$ cat src/rtl/mic_pkg.sv
// Shared types for the microsequencer: microinstruction layout, FSM states
// and default widths.
package mic_pkg;

    localparam int unsigned ADDR_W_DEFAULT = 9;
    localparam int unsigned UI_W_DEFAULT   = 36;
    localparam int unsigned NA_W           = 9;
    localparam int unsigned ALU_W          = 6;
    localparam int unsigned C_W            = 9;
    localparam int unsigned B_W            = 4;
    localparam int unsigned MBR_W          = 8;

    // Field order is MSB first, matching the control-store word layout.
    typedef struct packed {
        logic [NA_W-1:0]  next_address;
        logic             jmpc;
        logic             jamn;
        logic             jamz;
        logic             sll8;
        logic             sra1;
        logic [ALU_W-1:0] alu;
        logic [C_W-1:0]   c;
        logic             write;
        logic             read;
        logic             fetch;
        logic [B_W-1:0]   b;
    } micro_t;

    typedef enum logic [2:0] {
        IDLE,
        ISSUE,
        EXEC,
        WAIT_MEM,
        HALT
    } state_t;

endpackage

$ cat src/rtl/mic_next_addr.sv
// Next-MPC computation: pure OR of NEXT_ADDRESS, the JAM high bit and the
// zero-extended MBR byte; no carries.
module mic_next_addr
    import mic_pkg::*;
#(
    parameter int unsigned ADDR_W = ADDR_W_DEFAULT
) (
    input  logic [NA_W-1:0]   next_address,
    input  logic              jmpc,
    input  logic              jamn,
    input  logic              jamz,
    input  logic              alu_n,
    input  logic              alu_z,
    input  logic [MBR_W-1:0]  mbr,
    output logic [ADDR_W-1:0] next_mpc
);

    logic jam;

    always_comb begin
        jam      = (jamn & alu_n) | (jamz & alu_z);
        next_mpc = ADDR_W'(next_address)
                 | ADDR_W'({jam, 8'b0})
                 | (jmpc ? ADDR_W'({1'b0, mbr}) : '0);
    end

endmodule

$ cat src/rtl/mic_microsequencer.sv
// Two-cycle microsequencer: ISSUE latches the microinstruction, EXEC drives
// the datapath controls and resolves the next MPC, WAIT_MEM stalls on memory.
module mic_microsequencer
    import mic_pkg::*;
#(
    parameter int unsigned          ADDR_W    = ADDR_W_DEFAULT,
    parameter int unsigned          UI_W      = UI_W_DEFAULT,
    parameter logic [ADDR_W-1:0]    HALT_ADDR = ADDR_W'('h1FF)
) (
    input  logic              clk,
    input  logic              reset,
    input  logic              start,
    output logic [ADDR_W-1:0] cs_addr,
    input  logic [UI_W-1:0]   cs_data,
    input  logic              alu_n,
    input  logic              alu_z,
    input  logic [7:0]        mbr,
    input  logic              mem_ready,
    output logic [5:0]        alu_ctl,
    output logic [1:0]        shift_ctl,
    output logic [8:0]        c_en,
    output logic [3:0]        b_sel,
    output logic              mem_rd,
    output logic              mem_wr,
    output logic              mem_fetch,
    output logic              halted
);

    state_t            state;
    logic [ADDR_W-1:0] mpc;
    logic [ADDR_W-1:0] next_mpc;
    micro_t            ir;
    logic              n_flag;
    logic              z_flag;
    logic              any_strobe;
    logic              exec;

    // N/Z are architectural state with no consumer inside this block.
    logic unused_flags;
    assign unused_flags = n_flag ^ z_flag;

    mic_next_addr #(.ADDR_W(ADDR_W)) u_next_addr (
        .next_address (ir.next_address),
        .jmpc         (ir.jmpc),
        .jamn         (ir.jamn),
        .jamz         (ir.jamz),
        .alu_n        (alu_n),
        .alu_z        (alu_z),
        .mbr          (mbr),
        .next_mpc     (next_mpc)
    );

    assign any_strobe = ir.read | ir.write | ir.fetch;

    always_ff @(posedge clk) begin
        if (reset) begin
            state  <= IDLE;
            mpc    <= '0;
            ir     <= '0;
            n_flag <= 1'b0;
            z_flag <= 1'b0;
        end else begin
            case (state)
                IDLE: if (start) state <= ISSUE;
                ISSUE: begin
                    ir    <= cs_data;
                    state <= EXEC;
                end
                EXEC: begin
                    mpc    <= next_mpc;
                    n_flag <= alu_n;
                    z_flag <= alu_z;
                    if (any_strobe && !mem_ready) state <= WAIT_MEM;
                    else if (next_mpc == HALT_ADDR) state <= HALT;
                    else state <= ISSUE;
                end
                // MPC already holds the resolved target, so the halt test uses it.
                WAIT_MEM: if (mem_ready) state <= (mpc == HALT_ADDR) ? HALT : ISSUE;
                HALT: if (start) begin
                    mpc   <= '0;
                    state <= ISSUE;
                end
                default: state <= IDLE;
            endcase
        end
    end

    assign exec      = (state == EXEC);
    assign cs_addr   = mpc;
    assign halted    = (state == HALT);
    assign alu_ctl   = exec ? ir.alu : '0;
    assign shift_ctl = exec ? {ir.sll8, ir.sra1} : '0;
    assign c_en      = exec ? ir.c : '0;
    assign b_sel     = exec ? ir.b : '0;
    assign mem_rd    = exec & ir.read;
    assign mem_wr    = exec & ir.write;
    assign mem_fetch = exec & ir.fetch;

endmodule

$ cat config.mk
export PLATFORM = ihp-sg13g2
export DESIGN_NAME = mic_microsequencer
export DESIGN_NICKNAME = d
export VERILOG_FILES = /design/src/rtl/mic_pkg.sv /design/src/rtl/mic_next_addr.sv /design/src/rtl/mic_microsequencer.sv
export SDC_FILE = /design/constraint.sdc
export NUM_CORES = 1
export LEC_CHECK = 0
export BUFFER_PORTS_ARGS = -buffer_cell sg13g2_buf_2
export CAP_MARGIN = 20
export CORE_UTILIZATION = 54
export CTS_BUF_LIST = sg13g2_buf_4 sg13g2_buf_8
export DETAILED_ROUTE_END_ITERATION = 10
export PLACE_DENSITY_LB_ADDON = 0.05
export SETUP_SLACK_MARGIN = 0.02
export SYNTH_ARGS = -nofsm -noshare
export SYNTH_HDL_FRONTEND = slang
export SYNTH_SLANG_ARGS = --single-unit
$ cat constraint.sdc
create_clock -name clk -period 1.3 [get_ports clk]
set_clock_uncertainty 0.05 [all_clocks]
set_input_delay 0 -clock clk [delete_from_list [all_inputs] [get_ports clk]]
set_output_delay 0 -clock clk [all_outputs]
set_load 0.1 [all_outputs]
==> results.yml, run 1 <==
critical_path:
  arrival_ps: 1280
  required_ps: 1370
  crit_start: "ir[4]"
  crit_path_start_kind: "flip-flop"
  crit_family: "buffers and inverters"
  crit_buf_inv: 1
  crit_fanout: 3
  r2r_slack_ps: 90
  cp_slowest_stage_delay_ps: 390
  crit_chain: "or3_1, and3_1, a21oi_1, nor3_1, dlygate4sd3_1"
  worstReg2RegStart: "ir[4]"
  worst_setup_path_end_kind: "flip-flop"
  cpMaxStageDelayCell: "dlygate4sd3_1"
  critical_path_class: "reg2reg"
route:
  drtIter0Drc: 105
  drt_wl_total_um: 10800
  drc: 0
  dr.pass1.iters: 4
  viasPerCell: 5.20
  routedWlPerCell_um: 23.0
  vias: 2443
  ant_nets: 0
timing:
  fin_ws_ps: 92.2
  post-route-min-period_ps: 1210
  slew_violations: 0
  fanout_violations: 0
  rsz0062_at_grt: "no"
  finalCritPeriodShare_pct: 92.9
  worst_slew_pin_slew_ps: 260
  holdWs_ps: 26.8
  relSlewSlack_pct: 89.6
  clock.fmax_ghz: 0.828
  setup_viol: 0
  final-hold-violation-count: 0
  tns_ps: 0
clock_network:
  clock-sinks: 48
  clk_path_buf_depth: 2
  h-tree-depth: 3
  numCtsBuffers: 9
  cts_tree: "built"
  cts-root-buf: "buf_4"
  clkLatencyLatePin_ps: 230
  cts.clk_slew.worst_paths_ps: 50
floorplanning:
  core_area_um2: 8530
  io_pins: 84
  fp-row-count: 24
  dieArea_um2: 16800
  die_y_um: 130
  die_x_um: 130
  initial_core_util_pct: 56.6
  n_tap_cell: 0
placed_design:
  hpwl_um: 7610
  portBuffers: 83
  gp_congestion: 0.528
  post-place-ws_ps: 131
yosys:
  ys_ff_latch: 48
  synth_warnings: 1
  synth_area_per_cell_um2: 17.5
  syn_area_um2: 4830
  synth-seq-area-share_pct: 48.7
  synth_flop_cell: "dfrbpq_1"
  syn_inst: 276
  synthDistinctLibCells: 31
worst_hold_path:
  hold_start: "start"
  min_path_type: "in2reg"
cells_and_area:
  post-route-util_pct: 80.3
  regArea_um2: 2360
  area_growth_pct: 42.0
  n_fill_cell: 350
  antennaDiodeCount: 0
  drive_gt1_share_pct: 36.6
  nets: 522
  multi_input_area_um2: 2090
global_route:
  grt_pass1_vias: 2624
  antenna_found_initial: 0
  track_usage_pct: 8.99
  grt_max_degree: 9
  grt_pass1_wl_um: 16600
  grt_remaining_overflow: 0
pwr:
  ir_worst_vdd_uv: 5670
  power.density_nw_per_um2: 474
  p_leak_nw: 161
run:
  maxCapViolCount: 0
run_status:
  status: "complete, no violations"
## power by group
group          total [mW]  internal [mW]  switching [mW]
combinational       0.529          0.246           0.283
clock               0.575          0.255           0.320
sequential           2.14           2.11          0.0389
## layout make-up
class                   count  share of cell area (%)
multi-input cells         204                    30.5
flip-flops and latches     48                    34.4
clock buffers               9                    1.91
repair buffers            156                    27.8
inverters                   5                   0.397
tie cells                  48                    5.08
## registers in the layout, indices dropped and copies added (netlist names)
name	flops
ir	36
cs_addr	9
state	3
## stage by stage
| stage | std cells | instance area [µm²] | total power [mW] |
|---|---|---|---|
| 2_1_floorplan | 323 | 5170 | 2.50 |
| 3_3_place_gp | 417 | 5870 | 2.59 |
| 3_5_place_dp | 417 | 5870 | 2.60 |
| 4_1_cts | 465 | 6750 | 3.23 |
| 5_1_grt | 470 | 6850 | 3.36 |
| 6_report | 470 | 6850 | 3.25 |
## layer usage
layer   vias to the layer above  routed length (µm)  track usage (%)  share of wire [%]
Metal5                        -                   0                0                  0
Metal4                        0                 253            0.229                2.3
Metal3                       36                4360             13.2                 40
Metal2                     1104                6220             23.8                 57
Metal1                     1303                   -                -                  -
## repair_timing
| item | in CTS | in global routing |
|---|---|---|
| pin swaps | 0 | 1 |
| endpoints found under the hold margin | 38 | 0 |
| endpoints found under the setup margin | 20 | 15 |
| setup buffers | 1 | 5 |
| hold buffers | 38 | 0 |
| resized for setup | 19 | 9 |
## worst reg2reg max path, delay by kind of cell (launching register included)
family / cells / stage delay (ps)
buffers and inverters: 1 / 390
DFF: 1 / 220
AOI/OAI and AO/OA: 1 / 70
and+or+nand+nor: 3 / 360
## final timing paths
| kind | to | cells past startpoint |
|---|---|---|
| max | state[1] | 5 |
| min | state[0] | 4 |
| max reg2reg | state[1] | 5 |
| min reg2reg | ir[2] | 2 |
## synthesized netlist by cell type, types with 3 or more instances
cell	count	area [µm²]
nor2_1	18	131
and4_1	3	43.5
and2_1	25	227
a221oi_1	3	43.5
buf_16	3	136
a21o_1	11	140
nand2_2	30	327
buf_8	5	118
buf_1	5	36.3
buf_4	3	43.5
dfrbpq_1	48	2350
inv_1	5	27.2
a22oi_1	9	97.6
a21oi_1	11	99.8
a21oi_2	30	435
nand4_1	4	43.5
nand2_1	44	319
## cells in the final DEF (no fill, tap or decap), drive strengths merged
cell,synthesis,final
nand2,74,74
a22oi,9,9
nand2b,2,2
nor3,2,2
dlygate4sd3,0,38
nand4,4,4
nand3,1,1
dfrbpq,48,48
nand3b,1,1
and2,25,25
a21oi,41,41
and4,3,3
tiehi,1,48
nor4,2,2
or3,2,2
nor2,19,19
inv,5,5
nor2b,2,2
buf,18,127
o21ai,1,1
and3,2,2
a221oi,3,3
a21o,11,11
## kinds of logic after synthesis
group	count (synthesis)	synth area share, %
other	1	0.150
AO/OA/AOI/OAI	65	17.1
AND/OR/NAND/NOR	139	26.2
flip-flops	48	48.7
buffers and inverters	23	7.85
No activity file was read; power rests on OpenSTA's default activity.
==> run 2: changes to the inputs <==
--- a/config.mk
+++ b/config.mk
@@ -7,7 +7,7 @@
 export LEC_CHECK = 0
 export BUFFER_PORTS_ARGS = -buffer_cell sg13g2_buf_2
 export CAP_MARGIN = 20
-export CORE_UTILIZATION = 54
+export CORE_UTILIZATION = 43
 export CTS_BUF_LIST = sg13g2_buf_4 sg13g2_buf_8
 export DETAILED_ROUTE_END_ITERATION = 10
 export PLACE_DENSITY_LB_ADDON = 0.05
==> run 2 against run 1 <==
Critical path depth is 1 higher. Clock-buffer cell count unchanged. Core utilization down 17 points. First-iteration DRC count is 30% lower. Sequential share of layout area barely moved.
==> results.yml, run 2 (synthesis gave the netlist of run 1 again) <==
placed_design:
  hpwl_um: 7590
  portBuffers: 83
  placed_area_um2: 5840
  gp_congestion: 0.508
route:
  ant_nets: 0
  dr.pass1.iters: 4
  drc: 0
  drt_wl_total_um: 9990
  vias: 2308
  routedWlPerCell_um: 21.4
  drtIter0Drc: 73
  viasPerCell: 4.94
clock_network:
  cts-root-buf: "buf_4"
  h-tree-depth: 3
  cts.clk_slew.worst_paths_ps: 50
  clock-sinks: 48
  cts_tree: "built"
  numCtsBuffers: 9
  clk_path_buf_depth: 2
  clkLatencyLatePin_ps: 230
worst_hold_path:
  min_path_type: "in2reg"
  hold_start: "start"
critical_path:
  worstReg2RegStart: "ir[4]"
  arrival_ps: 1160
  required_ps: 1250
  crit_path_start_kind: "flip-flop"
  worst_setup_path_end_kind: "output port"
  crit_start: "state[2]"
  critical_path_class: "reg2out"
  crit_fanout: 8
floorplanning:
  core_area_um2: 10800
  die_x_um: 141
  dieArea_um2: 19900
  die_y_um: 141
  fp-row-count: 27
  n_tap_cell: 0
  io_pins: 84
  initial_core_util_pct: 44.8
cells_and_area:
  drive_gt1_share_pct: 36.6
  layout_commonest_cell: "buf_2"
  post-route-util_pct: 63.5
  antennaDiodeCount: 0
  largest_register_ffs: 36
  regMostFlops: "ir"
  layout_common_cells: "buf_2, dfrbpq_1, tiehi"
  fin_area_um2: 6840
  nets: 519
  n_fill_cell: 562
  area_growth_pct: 41.8
global_route:
  grt_pass1_wl_um: 15500
  grt_remaining_overflow: 0
  grt_max_degree: 9
  grt_pass1_vias: 2528
  antenna_found_initial: 0
  track_usage_pct: 6.90
pwr:
  power.density_nw_per_um2: 473
  ir_worst_vdd_uv: 7870
  p_leak_nw: 295
timing:
  setup_viol: 0
  rsz0062_at_grt: "no"
  worst_slew_pin_slew_ps: 256
  relSlewSlack_pct: 89.8
  tns_ps: 0
  fanout_violations: 0
  finalCritPeriodShare_pct: 92.8
  slew_violations: 0
  post-route-min-period_ps: 1210
  clock.fmax_ghz: 0.829
  final-hold-violation-count: 0
run:
  maxCapViolCount: 0
run_status:
  status: "complete, no violations"
run 2: per-stage QoR:
| step | instances | worst slack (ps) | hold WS [ps] | total power [mW] |
|---|---|---|---|---|
| after floorplan | 323 | 74.9 | 49.2 | 2.50 |
| after global placement | 416 | 210 | 118 | 2.60 |
| after detailed placement | 416 | 158 | 119 | 2.60 |
| after CTS | 465 | 49.1 | 16.1 | 3.25 |
| after global routing | 467 | 0.389 | 18.3 | 3.36 |
| final | 467 | 93.1 | 30.4 | 3.24 |
run 2: final timing paths:
check | endpoint | slack, ps | depth (start not counted)
worst min-delay path | state[0] | 30 | 4
worst max-delay path | c_en[1] | 90 | 6
worst max register to register | state[1] | 120 | 5
worst min register to register | ir[2] | 250 | 2
run 2: power breakdown:
group | switching [mW] | total (mW) | internal [mW]
clock network | 0.317 | 0.573 | 0.255
registers | 0.0377 | 2.14 | 2.10
logic | 0.274 | 0.522 | 0.248
run 2: cell type report:
class	instances	area, µm²	area share [%]
tie cells	48	348	5.09
repair buffers	153	1900	27.7
flip-flops and latches	48	2350	34.4
inverters	5	27.2	0.398
clock buffers	9	131	1.91
multi-input cells	204	2090	30.5
run 2: critical path, cell delays in order, from the launching register on:
cell      delay, ps
dfrbpq_1        230
nand2b_2        150
nor2_2           80
buf_2           100
buf_4           110
and2_1          100
buf_4           160
run 2: repair_timing:
item                                   in CTS  in global routing
setup buffers                               2                  2
gates cloned                                0                  0
gates resized for setup                    25                 13
setup endpoints to repair                  22                 24
endpoints found under the hold margin      39                  0
pin swaps                                   1                  1
hold buffers                               38                  0
run 2: per-layer routing:
metal,vias to the layer above,GRT usage (%),routed length (µm)
Metal3,16,11.4,4510
Metal4,0,0,30
Metal5,-,0,0
Metal1,1303,-,-
Metal2,989,16.8,5440
==> run 3: changes to the inputs <==
--- a/config.mk
+++ b/config.mk
@@ -7,6 +7,8 @@
 export LEC_CHECK = 0
 export BUFFER_PORTS_ARGS = -buffer_cell sg13g2_buf_2
 export CAP_MARGIN = 20
+export CELL_PAD_IN_SITES_DETAIL_PLACEMENT = 0
+export CELL_PAD_IN_SITES_GLOBAL_PLACEMENT = 1
 export CORE_UTILIZATION = 43
 export CTS_BUF_LIST = sg13g2_buf_4 sg13g2_buf_8
 export DETAILED_ROUTE_END_ITERATION = 10
==> run 3 against run 2 <==
First-iteration DRC count increased by 38%. Die area unchanged. Sequential cell count unchanged. Clock power decreased by 3%. Global-route usage increased by 0.34 points. Sequential power about the same. Cell count decreased by 0.86%. Via count decreased by 2.0%. Critical path depth unchanged. Largest cell class unchanged.
==> results.yml, run 3 (synthesis gave the netlist of run 1 again) <==
timing:
  holdWs_ps: 32.7
  clock.fmax_ghz: 0.842
  post-route-min-period_ps: 1190
  setup_viol: 0
  tns_ps: 0
  rsz0062_at_grt: "no"
  final-hold-violation-count: 0
  relSlewSlack_pct: 90.3
  finalCritPeriodShare_pct: 91.4
  slew_violations: 0
  worst_slew_pin_slew_ps: 243
  fanout_violations: 0
clock_network:
  cts-root-buf: "buf_4"
  cts.clk_slew.worst_paths_ps: 40
  clock-sinks: 48
  cts_tree: "built"
  numCtsBuffers: 9
  clkLatencyLatePin_ps: 230
  clk_path_buf_depth: 2
  h-tree-depth: 3
critical_path:
  required_ps: 1250
  r2r_cells: 5
  crit_path_start_kind: "flip-flop"
  crit_fanout: 8
  r2r_slack_ps: 140
  critical_path_class: "reg2out"
  cp_slowest_stage_delay_ps: 220
  cpMaxStageDelayCell: "dfrbpq_2"
  worst_setup_path_end_kind: "output port"
  arrival_ps: 1140
  worstReg2RegEnd: "ir[8]"
  crit_chain: "nand2b_2, nor2_2, buf_8, buf_8, and2_1, buf_4"
  worstReg2RegStart: "state[0]"
  crit_top_cell: "buf_8"
floorplanning:
  fp-row-count: 27
  core_area_um2: 10800
  die_x_um: 141
  dieArea_um2: 19900
  n_tap_cell: 0
  io_pins: 84
  die_y_um: 141
  initial_core_util_pct: 44.8
pwr:
  p_sw_share_pct: 18.9
  ir_worst_vdd_uv: 4620
  p_int_mw: 2.60
  p_clk_share_pct: 17.3
  power.density_nw_per_um2: 467
  p_switching_uw: 608
  seq_power_share_pct: 66.8
  power_mw: 3.21
  pwr-share-comb_pct: 15.9
  p_leak_nw: 292
worst_hold_path:
  min_path_cells: 4
  min_path_type: "in2reg"
  hold_start: "start"
  hold_end: "state[0]"
route:
  dr_wl_metal3_um: 4200
  metal2Wirelength_um: 5630
  dr.pass1.iters: 4
  maxUsedRoutingLayer: "Metal4"
  viasPerCell: 4.89
  ant_nets: 0
  route.metal4.wl_um: 105
  routedWlPerCell_um: 21.5
  drtIter0Drc: 101
  drc: 0
  drt_wl_total_um: 9930
  vias: 2262
cells_and_area:
  nets: 515
  antennaDiodeCount: 0
  regMostFlops: "ir"
  n_fill_cell: 575
  fin_area_um2: 6870
  area_growth_pct: 42.4
  layout_common_cells: "buf_2, tiehi, dfrbpq_1"
  drive_gt1_share_pct: 36.3
  layout_commonest_cell: "buf_2"
  largest_register_ffs: 36
global_route:
  grt_pass1_wl_um: 16000
  track_usage_pct: 7.25
  grt_pass1_vias: 2534
  grt_remaining_overflow: 0
  grt_max_degree: 9
  antenna_found_initial: 0
run:
  maxCapViolCount: 0
placed_design:
  placed_area_um2: 5790
  gp_congestion: 0.510
  portBuffers: 83
  hpwl_um: 7740
run_status:
  status: "complete, no violations"
-- run 3: cell types whose count changed in the layout (fill, tap and decap cells not counted), sizes merged --
cell,before,now
buf,124,120
-- run 3: worst max path at each step --
stage | from | endpoint | cells after the start
final | state[2] | alu_ctl[5] | 6
after global routing | state[0] | ir[7] | 6
after CTS | state[2] | mem_wr | 5
after detailed placement | state[0] | ir[7] | 6
after global placement | state[0] | ir[7] | 6
after floorplan | cs_addr[5] | state[2] | 4
-- run 3: area by class of cell --
type | count | area [µm²] | area share (%)
Clock buffer | 9 | 131 | 1.90
Timing Repair Buffer | 149 | 1920 | 28.0
Sequential cell | 48 | 2360 | 34.3
Tie cell | 48 | 348 | 5.07
Multi-Input combinational cell | 204 | 2090 | 30.4
Inverter | 5 | 27.2 | 0.396
-- run 3: timing repair --
action,in CTS,in global routing
hold buffers,38,0
resized for setup,26,21
pin swaps,0,1
setup buffers,0,3
gates cloned,0,0
setup endpoints to repair,23,23
endpoints found under the hold margin,39,0
-- run 3: metrics by stage --
stage / instances / utilization, % / setup WS [ps]
after global routing: 463 / 63.8 / 18.4
after CTS: 460 / 61.9 / 26.8
after global placement: 413 / 53.7 / 195
after detailed placement: 413 / 53.7 / 166
final: 463 / 63.8 / 112
after floorplan: 323 / - / 74.9
-- run 3: power by group through the flow --
stage | combinational (mW) | clock (mW) | sequential, mW
2_1_floorplan | 0.328 | 0 | 2.17
3_3_place_gp | 0.412 | 0 | 2.17
3_5_place_dp | 0.415 | 0 | 2.17
4_1_cts | 0.492 | 0.584 | 2.14
5_1_grt | 0.561 | 0.648 | 2.15
6_report | 0.511 | 0.555 | 2.14
-- run 3: critical path: cells and delay by family (launching register included) --
family	cells	cell delay, ps
flops	1	220
simple gates	3	360
buf+inv	3	340
-- run 3: layer usage --
metal / up-vias / track usage (%)
Metal5: - / 0
Metal1: 1295 / -
Metal2: 943 / 18.8
Metal3: 24 / 11.0
Metal4: 0 / 0
